**src/rtl/seq_pkg.sv**
```systemverilog
// Shared definitions for the 1011 sequence detector and its event monitor.
// Holds state encodings and the saturating increment used by all counters.
package seq_pkg;

  typedef enum logic {
    MON_IDLE  = 1'b0,
    MON_COUNT = 1'b1
  } mon_state_e;

  typedef enum logic [1:0] {
    DET_IDLE = 2'd0,
    DET_S1   = 2'd1,
    DET_S10  = 2'd2,
    DET_S101 = 2'd3
  } det_state_e;

  // Adds inc to val, holding at the all-ones value of a width-bit counter.
  function automatic logic [31:0] sat_inc(input logic [31:0] val, input logic inc,
                                          input int unsigned width);
    logic [31:0] max_val;
    max_val = (width >= 32) ? 32'hFFFF_FFFF : ((32'd1 << width) - 32'd1);
    sat_inc = (inc && (val < max_val)) ? (val + 32'd1) : val;
  endfunction

endpackage

```
**src/rtl/seq_report_reg.sv**
```systemverilog
// Depth-1 valid/ready report holding register; a new report overwrites an
// unaccepted one and flags the loss through overrun.
module seq_report_reg
  import seq_pkg::*;
#(
  parameter int unsigned CNT_W = 8
) (
  input  logic             clk,
  input  logic             reset,
  input  logic             clear,
  input  logic             load_i,
  input  logic [CNT_W-1:0] count_i,
  input  logic             ready_i,
  output logic             valid_o,
  output logic [CNT_W-1:0] count_o,
  output logic             overrun_o
);

  logic             valid_q, valid_d;
  logic [CNT_W-1:0] count_q, count_d;
  logic             ovr_q, ovr_d;

  // Overrun only when the held report is still pending at the load edge.
  always_comb begin
    valid_d = valid_q;
    count_d = count_q;
    ovr_d   = ovr_q;
    if (load_i) begin
      valid_d = 1'b1;
      count_d = count_i;
      ovr_d   = valid_q & ~ready_i;
    end else if (valid_q && ready_i) begin
      valid_d = 1'b0;
    end
  end

  always_ff @(posedge clk or posedge reset) begin
    if (reset) begin
      valid_q <= 1'b0;
      count_q <= '0;
      ovr_q   <= 1'b0;
    end else if (clear) begin
      valid_q <= 1'b0;
      count_q <= '0;
      ovr_q   <= 1'b0;
    end else begin
      valid_q <= valid_d;
      count_q <= count_d;
      ovr_q   <= ovr_d;
    end
  end

  assign valid_o   = valid_q;
  assign count_o   = count_q;
  assign overrun_o = ovr_q;

endmodule

```
**src/rtl/seq_event_monitor.sv**
```systemverilog
// Windowed rate monitor for detector strobes: counts events per window,
// reports each window through a valid/ready port, keeps a saturating total.
module seq_event_monitor
  import seq_pkg::*;
#(
  parameter int unsigned CNT_W = 8,
  parameter int unsigned WIN_W = 16,
  parameter int unsigned TOT_W = 16
) (
  input  logic             clk,
  input  logic             reset,
  input  logic             seq_seen,
  input  logic             enable,
  input  logic             clear,
  input  logic [WIN_W-1:0] win_len,
  output logic             rpt_valid,
  input  logic             rpt_ready,
  output logic [CNT_W-1:0] rpt_count,
  output logic             rpt_overrun,
  output logic [TOT_W-1:0] total_count,
  output logic             busy
);

  mon_state_e       state_q, state_d;
  logic [WIN_W-1:0] win_left_q, win_left_d;
  logic [CNT_W-1:0] win_cnt_q, win_cnt_d;
  logic [TOT_W-1:0] total_q, total_d;
  logic [WIN_W-1:0] win_reload;
  logic             rpt_load;
  logic [CNT_W-1:0] rpt_value;

  // A zero length behaves as a one-cycle window.
  assign win_reload = (win_len == '0) ? '0 : (win_len - WIN_W'(1));

  always_comb begin
    state_d    = state_q;
    win_left_d = win_left_q;
    win_cnt_d  = win_cnt_q;
    total_d    = total_q;
    rpt_load   = 1'b0;
    rpt_value  = '0;
    unique case (state_q)
      MON_IDLE: begin
        if (enable) begin
          state_d    = MON_COUNT;
          win_left_d = win_reload;
          win_cnt_d  = '0;
        end
      end
      MON_COUNT: begin
        total_d = TOT_W'(sat_inc(32'(total_q), seq_seen, TOT_W));
        if (win_left_q != '0) begin
          win_left_d = win_left_q - WIN_W'(1);
          win_cnt_d  = CNT_W'(sat_inc(32'(win_cnt_q), seq_seen, CNT_W));
        end else begin
          // Last window cycle: its own event is part of the report.
          rpt_load  = 1'b1;
          rpt_value = CNT_W'(sat_inc(32'(win_cnt_q), seq_seen, CNT_W));
          win_cnt_d = '0;
          if (enable) begin
            win_left_d = win_reload;
          end else begin
            state_d = MON_IDLE;
          end
        end
      end
      default: state_d = MON_IDLE;
    endcase
  end

  always_ff @(posedge clk or posedge reset) begin
    if (reset) begin
      state_q    <= MON_IDLE;
      win_left_q <= '0;
      win_cnt_q  <= '0;
      total_q    <= '0;
    end else if (clear) begin
      state_q    <= MON_IDLE;
      win_left_q <= '0;
      win_cnt_q  <= '0;
      total_q    <= '0;
    end else begin
      state_q    <= state_d;
      win_left_q <= win_left_d;
      win_cnt_q  <= win_cnt_d;
      total_q    <= total_d;
    end
  end

  seq_report_reg #(
    .CNT_W(CNT_W)
  ) u_report (
    .clk      (clk),
    .reset    (reset),
    .clear    (clear),
    .load_i   (rpt_load),
    .count_i  (rpt_value),
    .ready_i  (rpt_ready),
    .valid_o  (rpt_valid),
    .count_o  (rpt_count),
    .overrun_o(rpt_overrun)
  );

  assign total_count = total_q;
  assign busy        = (state_q == MON_COUNT);

endmodule

```
**config.mk**
```make
export PLATFORM = ihp-sg13g2
export DESIGN_NAME = seq_event_monitor
export DESIGN_NICKNAME = d
export VERILOG_FILES = /design/src/rtl/seq_pkg.sv /design/src/rtl/seq_report_reg.sv /design/src/rtl/seq_event_monitor.sv
export SDC_FILE = /design/constraint.sdc
export NUM_CORES = 1
export LEC_CHECK = 0
export ABC_CLOCK_PERIOD_IN_PS = 1900
export BUFFER_PORTS_ARGS = -buffer_cell sg13g2_buf_2
export CAP_MARGIN = 0
export CELL_PAD_IN_SITES_DETAIL_PLACEMENT = 2
export CELL_PAD_IN_SITES_GLOBAL_PLACEMENT = 2
export CORE_MARGIN = 20
export CORE_UTILIZATION = 37
export DETAILED_ROUTE_END_ITERATION = 10
export PLACE_DENSITY_LB_ADDON = 0.1
export SETUP_SLACK_MARGIN = 0.4
export SYNTH_ARGS = -nofsm -noshare
export SYNTH_HDL_FRONTEND = slang
export SYNTH_SLANG_ARGS = --single-unit
```
**constraint.sdc**
```tcl
create_clock -name clk -period 1.9 [get_ports clk]
set_input_delay 0.38 -clock clk [delete_from_list [all_inputs] [get_ports clk]]
set_output_delay 0.38 -clock clk [all_outputs]
set_load 0.01 [all_outputs]
```
# [Word level (Yosys, flattened, before mapping)]
# Cells that the tools add are included.
[word_totals] out_inout_bits=27 wordCells=55 regBits=51
[classes] addsub=4 eq_ne=1 mux=28 n_reduce_logical=10 order_cmp=2 bitwise=3
[op_table] operator="two-way mux 16 bit" n=7
[op_table] operator="two-way mux 8 bit" n=8
[op_table] operator="case mux 16 bit (2 select lines)" n=1
[op_table] operator="subtractor 16 x 1 -> 16 bit (second input constant)" n=2
[op_table] operator="adder 16 x 1 -> 16 bit (second input constant)" n=1
[op_table] operator="zero test 16 bit" n=1
[op_table] operator="less-than comparator 16 bit (second input constant)" n=1
[op_table] operator="case mux 8 bit (2 select lines)" n=1
[op_table] operator="nonzero test 16 bit" n=1
[op_table] operator="two-way mux 1 bit" n=10
[op_table] operator="adder 8 x 1 -> 8 bit (second input constant)" n=1
[op_table] operator="less-than comparator 8 bit (second input constant)" n=1
[op_table] operator="nonzero test 2 bit" n=3
[op_table] operator="logical AND 1 bit" n=3
[op_table] operator="!= test 3 bit (second input constant)" n=1
[op_table] operator="nonzero test 3 bit" n=1
[op_table] operator="inverter 1 bit" n=2
[op_table] operator="case mux 1 bit (2 select lines)" n=1
[op_table] operator="AND reduction 2 bit" n=1
[op_table] operator="bitwise AND 1 bit" n=1

# [Logic depth before layout (Yosys ltp)]
# Gate-level depths: netlist (run 1).
[logic_depth] word_depth=7 ltp_mapped=8

# [Cells and area by module]
# A second synthesis (run 1) with hierarchy kept.
[hier_totals] hier_cells=363 hier_area_um2=5593.6
[modules_own_cells] mod="seq_event_monitor" cells_each=319 n_inst=1 area_each_um2=4742.7
[modules_own_cells] mod="seq_report_reg" cells_each=44 n_inst=1 area_each_um2=851.0

# [Least setup slack after synthesis (run 1)]
# Ideal clock, no wire load.
[synth_timing] kind="input to register" start="input port win_len[1]" end="register win_left_q[7]" n_path_buf=2 stages=8 arrival_ns=1.263 setup_slack_ns=0.513 required_time_ns=1.776 cell_sequence="nor4_2 > nand3_1 > buf_4 > nand2b_1 > and3_2 > buf_8 > a221oi_1 > nor2_1"
[synth_between] elab_chain_cells=6
[synth_rtl] element="from (decl)" line="seq_event_monitor.sv:15" rtl="input logic [WIN_W-1:0] win_len,"
[synth_rtl] element="subtractor 16 x 1 -> 16 bit or zero test 16 bit (tied branches)" line="seq_event_monitor.sv:33" rtl="assign win_reload = (win_len == '0) ? '0 : (win_len - WIN_W'(1));"
[synth_rtl] element="two-way mux 16 bit (*)" line="seq_event_monitor.sv:33"
[synth_rtl] element="two-way mux 16 bit (*)" line="seq_event_monitor.sv:44, seq_event_monitor.sv:60"
[synth_rtl] element="two-way mux 16 bit" line="seq_event_monitor.sv:52" rtl="if (win_left_q != '0) begin"
[synth_rtl] element="case mux 16 bit (2 select lines) (*)" line="seq_event_monitor.sv:42" rtl="unique case (state_q)"
[synth_rtl] element="two-way mux 16 bit (*)" line="seq_event_monitor.sv:77" rtl="end else if (clear) begin"
[synth_rtl] element="to (signal assigned)" line="seq_event_monitor.sv:84" rtl="win_left_q <= win_left_d;"
[synth_rtl] element="to (decl)" line="seq_event_monitor.sv:25" rtl="logic [WIN_W-1:0] win_left_q, win_left_d;"
# Every way passes the cells marked *; elsewhere a longest branch is shown, timed or not.
# A chain may end at the register's enable or synchronous reset.

# [Final worst setup path (run 1)]
[layout_timing] start="register win_left_q[9]" end="register win_left_q[10]"
[layout_between] elab_chain_cells=4
[layout_rtl] element="subtractor 16 x 1 -> 16 bit or nonzero test 16 bit (tied branches)" line="seq_event_monitor.sv:53, seq_event_monitor.sv:52"
[layout_rtl] element="two-way mux 16 bit (*)" line="seq_event_monitor.sv:52"
[layout_rtl] element="case mux 16 bit (2 select lines) (*)" line="seq_event_monitor.sv:42"
[layout_rtl] element="two-way mux 16 bit (*)" line="seq_event_monitor.sv:77"
# Marks and branches as above.

==> flow_metrics.tcl, run 1 <==
set metrics [dict create \
    status "finished, final reports clean" \
    routed_wirelength_um 12700 \
    critPathCaptureType "register" \
    yosysTopAreaCellShare_pct 45.8 \
    crit_path_top_delay_cell "dfrbpq_1" \
    grt_first_pass_wirelength_um 20300 \
    drv_cap 0 \
    critPathArrivalTime_ns 1.51 \
    row_count 31 \
    startpoint "win_left_q[9]" \
    timing.hold.ws_ns 0.301 \
    holdPathStages 2 \
    final_nets 461 \
    worstHoldStart "u_report.count_o[0]" \
    avgSynthCellArea_sq_um 15.4 \
    dp_cells 423 \
    yosysTopAreaCell "dfrbpq_1" \
    r2r_setup_slack_ns 0.51 \
    rsz0062_at_grt "no" \
    worstHoldEndpoint "u_report.count_o[0]" \
    postCtsHoldBufs 0 \
    report.final.slew_viol_count 0 \
    ios 49 \
    p_sw_share_pct 20.8 \
    via_count 2811 \
    p_clk_share_pct 18.8 \
    drc 0 \
    vdd_drop_max_uv 4830 \
    p_seq_share_pct 67.3 \
    die-height_um 161 \
    drive_gt1_share_pct 17.4 \
    hold_viol_final 0 \
    area_growth_pct 14.5 \
    yosys-top-cells-area "dfrbpq_1, o21ai_1, nor2_1" \
    synth_ff_type "dfrbpq_1" \
    fin_crit_ns 1.39 \
    setup_viol 0 \
    synthesis.nets 377 \
    switchingPower_uw 476 \
    path_max_fanout 6 \
    synth_seq_cells 51 \
    grt_pass1_vias 3164 \
    worstHoldPathType "reg2reg" \
    worstPathCellList "nor4_2, nand2_2, o21ai_1, buf_2, and3_2, buf_1, a22oi_1, a21oi_1" \
    finalSetupTns_ns 0 \
    place_congestion 0.500 \
    grt-ovfl-total 0 \
    yosysSeqAreaShare_pct 45.8 \
    r2r_end "win_left_q[10]" \
    p_leak_uw 0.502 \
    power_density_mw_per_mm2 367 \
    fmaxAchievable_ghz 0.717 \
    drv_fanout 0 \
    r2r-start "win_left_q[9]" \
    yosysUniqueCellTypes 33 \
    cts-root-buf "buf_4" \
    initial_core_util_pct 38.5 \
    firstDrtPassIters 4 \
    relSlewSlack_pct 78.3 \
    core_sq_mm 0.0142 \
    crit_required_ns 2.01 \
    vias_per_cell 6.36 \
    drt_iter0_markers 126 \
    synth_cells 355 \
    wl_per_cell_um 28.6 \
    fp.dieArea_sq_mm 0.0261 \
    worstMarginPinSlew_ns 0.544 \
    layoutNonFillerInstCount 442 \
    final_cell_mix "buf_2, dfrbpq_1, nor2_1, o21ai_1, buf_1" \
    grt_max_degree 9 \
    fin_crit_sh_pct 73.4 \
    worst-setup-path-type "reg2reg" \
    slowest_delay_ns 0.23 \
    p_int_uw 1810 \
    numCtsBuffers 9 \
    grt_usage_pct 6.71 \
    critPathLaunchType "register" \
    final_common_cell "buf_2" \
    clk_latency_ns 0.23 \
    rr_worst_depth 8 \
    htreeDepth 3 \
    die_w_um 161 \
    antenna_cells 0 \
    cts_tree "done" \
    clk_path_buf_depth 2 \
    syn-cell-area_sq_mm 0.00546 \
    synth_warnings 1 \
    cts_sinks 51 \
    num_tap_cells 0 \
    dp_hpwl_um 9960 \
    antenna_found_initial 0 \
    clock_skew_ns 0.00564 \
    numPortBuffers 48 \
    pwr-share-comb_pct 13.9 \
    ant_nets 0 \
    clk_pin_slew_worst_paths_ns 0.05 \
]
## synthesized netlist by cell type (all sizes together) (6+ instances only)
cell type / count
dfrbpq: 51
nor2: 39
o21ai: 36
nand2: 31
a21oi: 30
nor3: 24
nand3: 18
buf: 14
xnor2: 14
inv: 13
nor4: 11
a221oi: 9
xor2: 9
a22oi: 7
nand2b: 7
nor2b: 7
and2: 6
or2: 6
## through the flow
stage | cell area, sq um | util, % | power (uW) | setup slack [ns]
floorplan | 5460 | - | 1760 | 0.420
global placement | 6020 | 42.5 | 1860 | 0.283
detailed placement | 6020 | 42.5 | 1870 | 0.268
CTS | 6200 | 43.7 | 2300 | 0.452
global route | 6250 | 44.1 | 2390 | 0.406
finish | 6250 | 44.1 | 2290 | 0.506
## critical path, delay by kind of cell (launching register included)
kind / cells / cell delay, ns
buffers and inverters: 2 / 0.24
DFF: 1 / 0.23
and+or+nand+nor: 3 / 0.53
AOI/OAI and AO/OA: 3 / 0.26
## flip-flops by register name, summed over array words and instances (netlist names)
| register | flops |
|---|---|
| busy | 1 |
| total_count | 16 |
| u_report.count_o | 8 |
| u_report.overrun_o | 1 |
| u_report.valid_o | 1 |
| win_cnt_q | 8 |
| win_left_q | 16 |
## power groups by stage
| stage | clock [uW] | combinational (uW) | sequential (uW) |
|---|---|---|---|
| global placement | 0 | 299 | 1560 |
| CTS | 454 | 310 | 1540 |
| finish | 430 | 318 | 1540 |
| global route | 487 | 354 | 1540 |
| detailed placement | 0 | 306 | 1560 |
| floorplan | 0 | 204 | 1550 |
## kinds of logic after synthesis
logic type      synth area share, %
simple gates                   28.4
xor+xnor                       6.12
flops                          45.8
compound gates                 15.6
mux                           0.332
buf+inv                        3.79
## per-layer routing
layer,vias to the layer above,global-route usage (%),routed length (um)
Metal1,1472,-,-
Metal2,1311,16.1,6680
Metal4,4,0,68
Metal3,24,11.2,5900
Metal5,-,0,17
## final cells by class
class | instances | area, sq um
Clock buffer | 9 | 131
Clock inverter | 5 | 27.2
Fill cell | 967 | 7930
Inverter | 13 | 70.8
Multi-Input combinational cell | 277 | 2770
Sequential cell | 51 | 2500
Timing Repair Buffer | 87 | 748
## how the worst max path moves through the flow
stage | to | slack [ns] | cells after the start
3_3_place_gp | win_left_q[7] | 0.28 | 8
2_1_floorplan | busy | 0.42 | 1
4_1_cts | win_left_q[15] | 0.45 | 8
5_1_grt | win_left_q[10] | 0.41 | 8
3_5_place_dp | win_left_q[9] | 0.27 | 8
6_report | win_left_q[10] | 0.51 | 8
## timing repair
item	CTS	global route
pin swaps	1	3
setup buffers	2	3
gates resized for setup	0	6
endpoints found under the hold margin	0	0
setup endpoints to repair	8	14
Note: power is estimated with default switching activity, not from simulation.
==> inputs of run 2 (changes only) <==
- ABC_AREA: default -> 1
- ABC_CLOCK_PERIOD_IN_PS: 1900 -> 1200
- CORE_UTILIZATION: 37 -> 33
- clock period: 1.9 -> 1.2 ns (I/O delays scaled with it)
==> flow_metrics.tcl, run 2 <==
set metrics [dict create \
    clk_pin_slew_worst_paths_ns 0.06 \
    synth_xor_area_share_pct 5.37 \
    fin_crit_sh_pct 167 \
    final_area_sq_mm 0.00856 \
    wl_per_cell_um 31.7 \
    yosys-top-cells-area "dfrbpq_1, nand2_1, nand3_1" \
    antenna_found_initial 0 \
    synthesis.nets 409 \
    cts-root-buf "buf_4" \
    synth_seq_cells 51 \
    critPathLaunchType "register" \
    setup_viol 51 \
    rsz0062_at_grt "yes" \
    fmaxAchievable_ghz 0.500 \
    routed_wirelength_um 19800 \
    yosysSeqAreaShare_pct 46.3 \
    drv_fanout 0 \
    synth_comb_area_leader "simple AND/OR/NAND/NOR gates" \
    fin_crit_ns 2.00 \
    grt_first_pass_wirelength_um 25900 \
    die-height_um 168 \
    crit_required_ns 1.33 \
    path_max_fanout 2 \
    initial_core_util_pct 33.9 \
    yosysMostFrequentCell "nand2_1" \
    clk_latency_ns 0.25 \
    hold_viol_final 0 \
    grt-ovfl-total 0 \
    yosysTopAreaCellShare_pct 46.3 \
    vias_per_cell 5.86 \
    fp.dieArea_sq_mm 0.0282 \
    timing.hold.ws_ns 0.215 \
    synth_warnings 1 \
    synth_ff_type "dfrbpq_1" \
    dp_hpwl_um 10900 \
    vdd_drop_max_uv 6360 \
    worstMarginPinSlew_ns 0.295 \
    antenna_cells 0 \
    avgSynthCellArea_sq_um 14.0 \
    core_sq_mm 0.0159 \
    cts_sinks 51 \
    drc 0 \
    grt_pass1_vias 3693 \
    final_nets 643 \
    area_growth_pct 58.5 \
    die_w_um 168 \
    yosysTopAreaCell "dfrbpq_1" \
    yosysUniqueCellTypes 24 \
    htreeDepth 3 \
    fillers 1018 \
    ant_nets 0 \
    drive_gt1_share_pct 36.6 \
    placed_cell_area_sq_mm 0.00669 \
    via_count 3668 \
    drt_iter0_markers 210 \
    num_tap_cells 0 \
    r2r_setup_slack_ns -0.80 \
    synth_mux_area_share_pct 0 \
    numCtsBuffers 9 \
    place_congestion 0.478 \
    worstHoldPathType "in2async" \
    synth_cells 387 \
    violations "negative setup slack" \
    worst-setup-path-type "reg2reg" \
    critPathCaptureType "register" \
    report.final.slew_viol_count 0 \
    final_common_cell "buf_1" \
    syn-cell-area_sq_mm 0.00540 \
    power_density_mw_per_mm2 454 \
    grt_max_degree 9 \
    relSlewSlack_pct 88.2 \
    ios 49 \
    firstDrtPassIters 4 \
    status "complete, but fails checks" \
    finalSetupTns_ns -31.56 \
    cts_tree "done" \
    clk_path_buf_depth 2 \
    synth_commonest_cells "nand2_1, dfrbpq_1, inv_1" \
    final_cell_mix "buf_1, buf_2, buf_8, inv_1, nand3_1" \
    clock_skew_ns 0.00952 \
    synth_simple_gate_area_share_pct 29.2 \
    p_leak_uw 0.517 \
    synth-compound-area-share_pct 12.1 \
    numPortBuffers 48 \
    row_count 33 \
    grt_usage_pct 8.01 \
    critPathArrivalTime_ns 2.13 \
    drv_cap 0 \
    fin_ws_ns -0.800 \
]
run 2: logic make-up (layout without fill, tap and decap cells):
| group | after synthesis | count (layout) |
|---|---|---|
| simple gates | 184 | 184 |
| compound gates | 71 | 71 |
| buf+inv | 61 | 300 |
| flops | 51 | 51 |
| xor+xnor | 20 | 20 |
run 2: worst max-delay path: stages, from the launching register on:
cell and delay (ns):
dfrbpq_2 0.20, nor2_2 0.09, nand2_2 0.07, nor2_2 0.08
nand2_2 0.06, buf_1 0.07, buf_1 0.07, buf_1 0.07
buf_1 0.06, buf_1 0.08, buf_1 0.07, buf_2 0.08
buf_2 0.08, buf_2 0.08, buf_2 0.08, buf_1 0.07
buf_2 0.09, buf_8 0.07, buf_2 0.07, xor2_1 0.10
nand3_1 0.10, nand2_1 0.07, a21oi_1 0.07
run 2: timing repair:
item,in CTS,in global routing
pin swaps,23,28
resized for setup,85,89
setup endpoints to repair,68,78
setup buffers,51,29
hold buffers,0,0
run 2: final timing paths:
check / endpoint / start / cells after the start
max in group asynchronous: win_left_q[13] / reset / 4
min in group clk: u_report.overrun_o / rpt_ready / 4
worst min register to register: u_report.count_o[0] / u_report.count_o[0] / 2
worst min-delay path: u_report.valid_o / reset / 2
worst max-delay path: win_left_q[5] / win_left_q[0] / 22
worst max register to register: win_left_q[5] / win_left_q[0] / 22
run 2: per-stage QoR:
step           total power (uW)  cells  setup WS [ns]  utilization [%]
2_1_floorplan              2690    387         -0.640                -
3_3_place_gp               2880    530         -0.649             42.0
5_1_grt                    4020    626         -0.925             53.8
3_5_place_dp               2900    530         -0.774             42.0
4_1_cts                    3700    597         -0.505             48.4
6_report                   3890    626         -0.800             53.8
run 2: final cells by class:
class | instances | area (sq um) | share of cell area, %
timing repair buffer | 236 | 2710 | 31.7
sequential | 51 | 2530 | 29.6
clock buffer | 11 | 145 | 1.69
clock inverter | 5 | 27.2 | 0.318
inverter | 48 | 276 | 3.22
multi-input combinational | 275 | 2870 | 33.5
run 2: power breakdown:
part | internal (uW) | switching (uW)
registers | 2360 | 29.6
logic | 344 | 386
clock network | 309 | 456
total | 3020 | 872
run 2: per-layer routing:
metal	track usage [%]	routed length (um)	up-vias
Metal1	-	-	1785
Metal2	23.4	12000	1792
Metal3	10.2	6810	91
Metal4	0.145	1000	0
Metal5	0	0	-
==> inputs of run 3 (changes only) <==
- CAP_MARGIN: 0 -> 20
- GPL_TIMING_DRIVEN: default -> 0
==> flow_metrics.tcl, run 3 (synthesized netlist as in run 2, its figures left out) <==
set metrics [dict create \
    status "complete, but fails checks" \
    violations "negative setup slack" \
    path_max_fanout 3 \
    die_w_um 168 \
    htreeDepth 3 \
    switchingPower_uw 904 \
    grtUsagemetal3_pct 10.6 \
    core_sq_mm 0.0159 \
    initial_core_util_pct 33.9 \
    antenna_found_initial 0 \
    r2r_end "win_left_q[11]" \
    grt_pass1_vias 3619 \
    clk_pin_slew_worst_paths_ns 0.07 \
    use_metal4_pct 0 \
    cp-endpoint "win_left_q[11]" \
    worstMarginPinSlew_ns 0.336 \
    pwr-share-comb_pct 20.1 \
    dp_hpwl_um 10100 \
    fp.dieArea_sq_mm 0.0282 \
    area_growth_pct 52.5 \
    postCtsHoldBufs 0 \
    ant_nets 0 \
    r2r-start "win_left_q[1]" \
    numPortBuffers 47 \
    p_clk_share_pct 19.2 \
    cts-root-buf "buf_4" \
    fin_crit_sh_pct 219 \
    num_tap_cells 0 \
    clk_latency_ns 0.25 \
    worst-setup-path-type "reg2reg" \
    setup_viol 51 \
    p_sw_share_pct 22.9 \
    ios 49 \
    p_leak_uw 0.526 \
    final_nets 628 \
    antenna_cells 0 \
    multi_input_area_sq_mm 0.00287 \
    ff_latch_area_sq_mm 0.00253 \
    critPathLaunchType "register" \
    wl_per_cell_um 34.1 \
    grt_first_pass_wirelength_um 26800 \
    crit_required_ns 1.34 \
    row_count 33 \
    final_cell_mix "buf_1, buf_2, inv_1, nand3_1, nand2_2" \
    report.final.slew_viol_count 0 \
    drv_fanout 0 \
    drive_gt1_share_pct 38.5 \
    numCtsBuffers 9 \
    fin_crit_ns 2.62 \
    r2r_setup_slack_ns -1.42 \
    grt-ovfl-total 0 \
    grt_usage_pct 8.53 \
    vdd_drop_max_uv 5960 \
    place_congestion 0.476 \
    rsz0062_at_grt "yes" \
    fmaxAchievable_ghz 0.381 \
    final_util_pct 51.7 \
    power_density_mw_per_mm2 480 \
    die-height_um 168 \
    drc 0 \
    finalPower_uw 3960 \
    cts_tree "done" \
    drt_iter0_markers 171 \
    cts_sinks 51 \
    p_int_uw 3050 \
    critPathCaptureType "register" \
    vias_per_cell 5.96 \
    worstHoldPathType "in2reg" \
    drv_cap 0 \
    routed_wirelength_um 20900 \
    grt_max_degree 9 \
    grt_busiest_layer "Metal2" \
    relSlewSlack_pct 86.6 \
    use_metal2_pct 25.3 \
    clock_skew_ns 0.0178 \
    critPathArrivalTime_ns 2.76 \
    firstDrtPassIters 4 \
    via_count 3640 \
    rr_worst_depth 27 \
    clk_path_buf_depth 2 \
    hold_viol_final 0 \
    p_seq_share_pct 60.7 \
    fillers 1051 \
    final_common_cell "buf_1" \
    fin_ws_ns -1.42 \
    startpoint "win_left_q[1]" \
]
==> run 3: cell types whose count changed in the layout (fill, tap and decap cells not counted), sizes merged <==
cell and delta:
buf -15
==> run 3: final cells by class <==
cell class | count | share of cell area, %
multi-input cells | 275 | 34.8
flip-flops and latches | 51 | 30.8
repair buffers | 208 | 26.7
inverters | 48 | 3.39
plain buffers | 13 | 2.22
clock buffers | 11 | 1.76
clock inverters | 5 | 0.330
==> run 3: per-stage QoR <==
step                      cell area, sq um  setup WS [ns]  std cells  TNS [ns]  hold slack [ns]
after floorplan                       5480         -0.640        387    -22.00            0.280
after global placement                5910          -1.13        434    -41.03            0.287
after detailed placement              6080          -1.66        458    -53.18            0.291
after CTS                             7500          -1.01        579    -32.05            0.181
after global routing                  8240          -1.60        611    -57.25            0.204
final                                 8240          -1.42        611    -47.84            0.204
==> run 3: worst max-delay path: stages (launching register included) <==
cell	delay [ns]
dfrbpq_2	0.20
nor2_2	0.08
nand2_2	0.07
nor2_2	0.08
nand2_2	0.07
nor2_2	0.09
nand3_1	0.16
nor3_2	0.15
buf_2	0.12
buf_2	0.08
buf_1	0.08
buf_1	0.07
buf_1	0.06
buf_1	0.07
buf_1	0.08
buf_1	0.07
buf_1	0.07
buf_1	0.07
buf_1	0.09
buf_1	0.07
buf_2	0.08
buf_2	0.10
buf_8	0.08
a21oi_2	0.05
nor2b_1	0.08
nand3_1	0.14
nand2_1	0.10
a21oi_1	0.07
==> run 3: metal layers <==
metal | up-vias | wire, um
Metal1 | 1744 | -
Metal2 | 1796 | 12700
Metal3 | 98 | 7380
Metal4 | 2 | 796
Metal5 | - | 11
==> run 3: worst min path at each step <==
stage	startpoint	end	slack [ns]	cells past startpoint
global route	rpt_ready	u_report.overrun_o	0.20	4
CTS	clear	total_count[11]	0.18	2
floorplan	win_left_q[15]	win_left_q[15]	0.28	2
global placement	total_count[4]	total_count[4]	0.29	2
detailed placement	u_report.count_o[6]	u_report.count_o[6]	0.29	2
finish	clear	total_count[10]	0.20	2
==> run 3: power groups by stage <==
stage / logic (uW) / registers [uW] / clock network, uW
floorplan: 265 / 2430 / 0
global placement: 369 / 2430 / 0
detailed placement: 402 / 2430 / 0
CTS: 600 / 2400 / 735
global route: 851 / 2400 / 827
finish: 795 / 2400 / 760
==> run 3: repair_timing <==
action | 4_1_cts | 5_1_grt
setup buffers | 105 | 32
pin swaps | 37 | 27
resized for setup | 93 | 89
endpoints found under the setup margin | 64 | 75
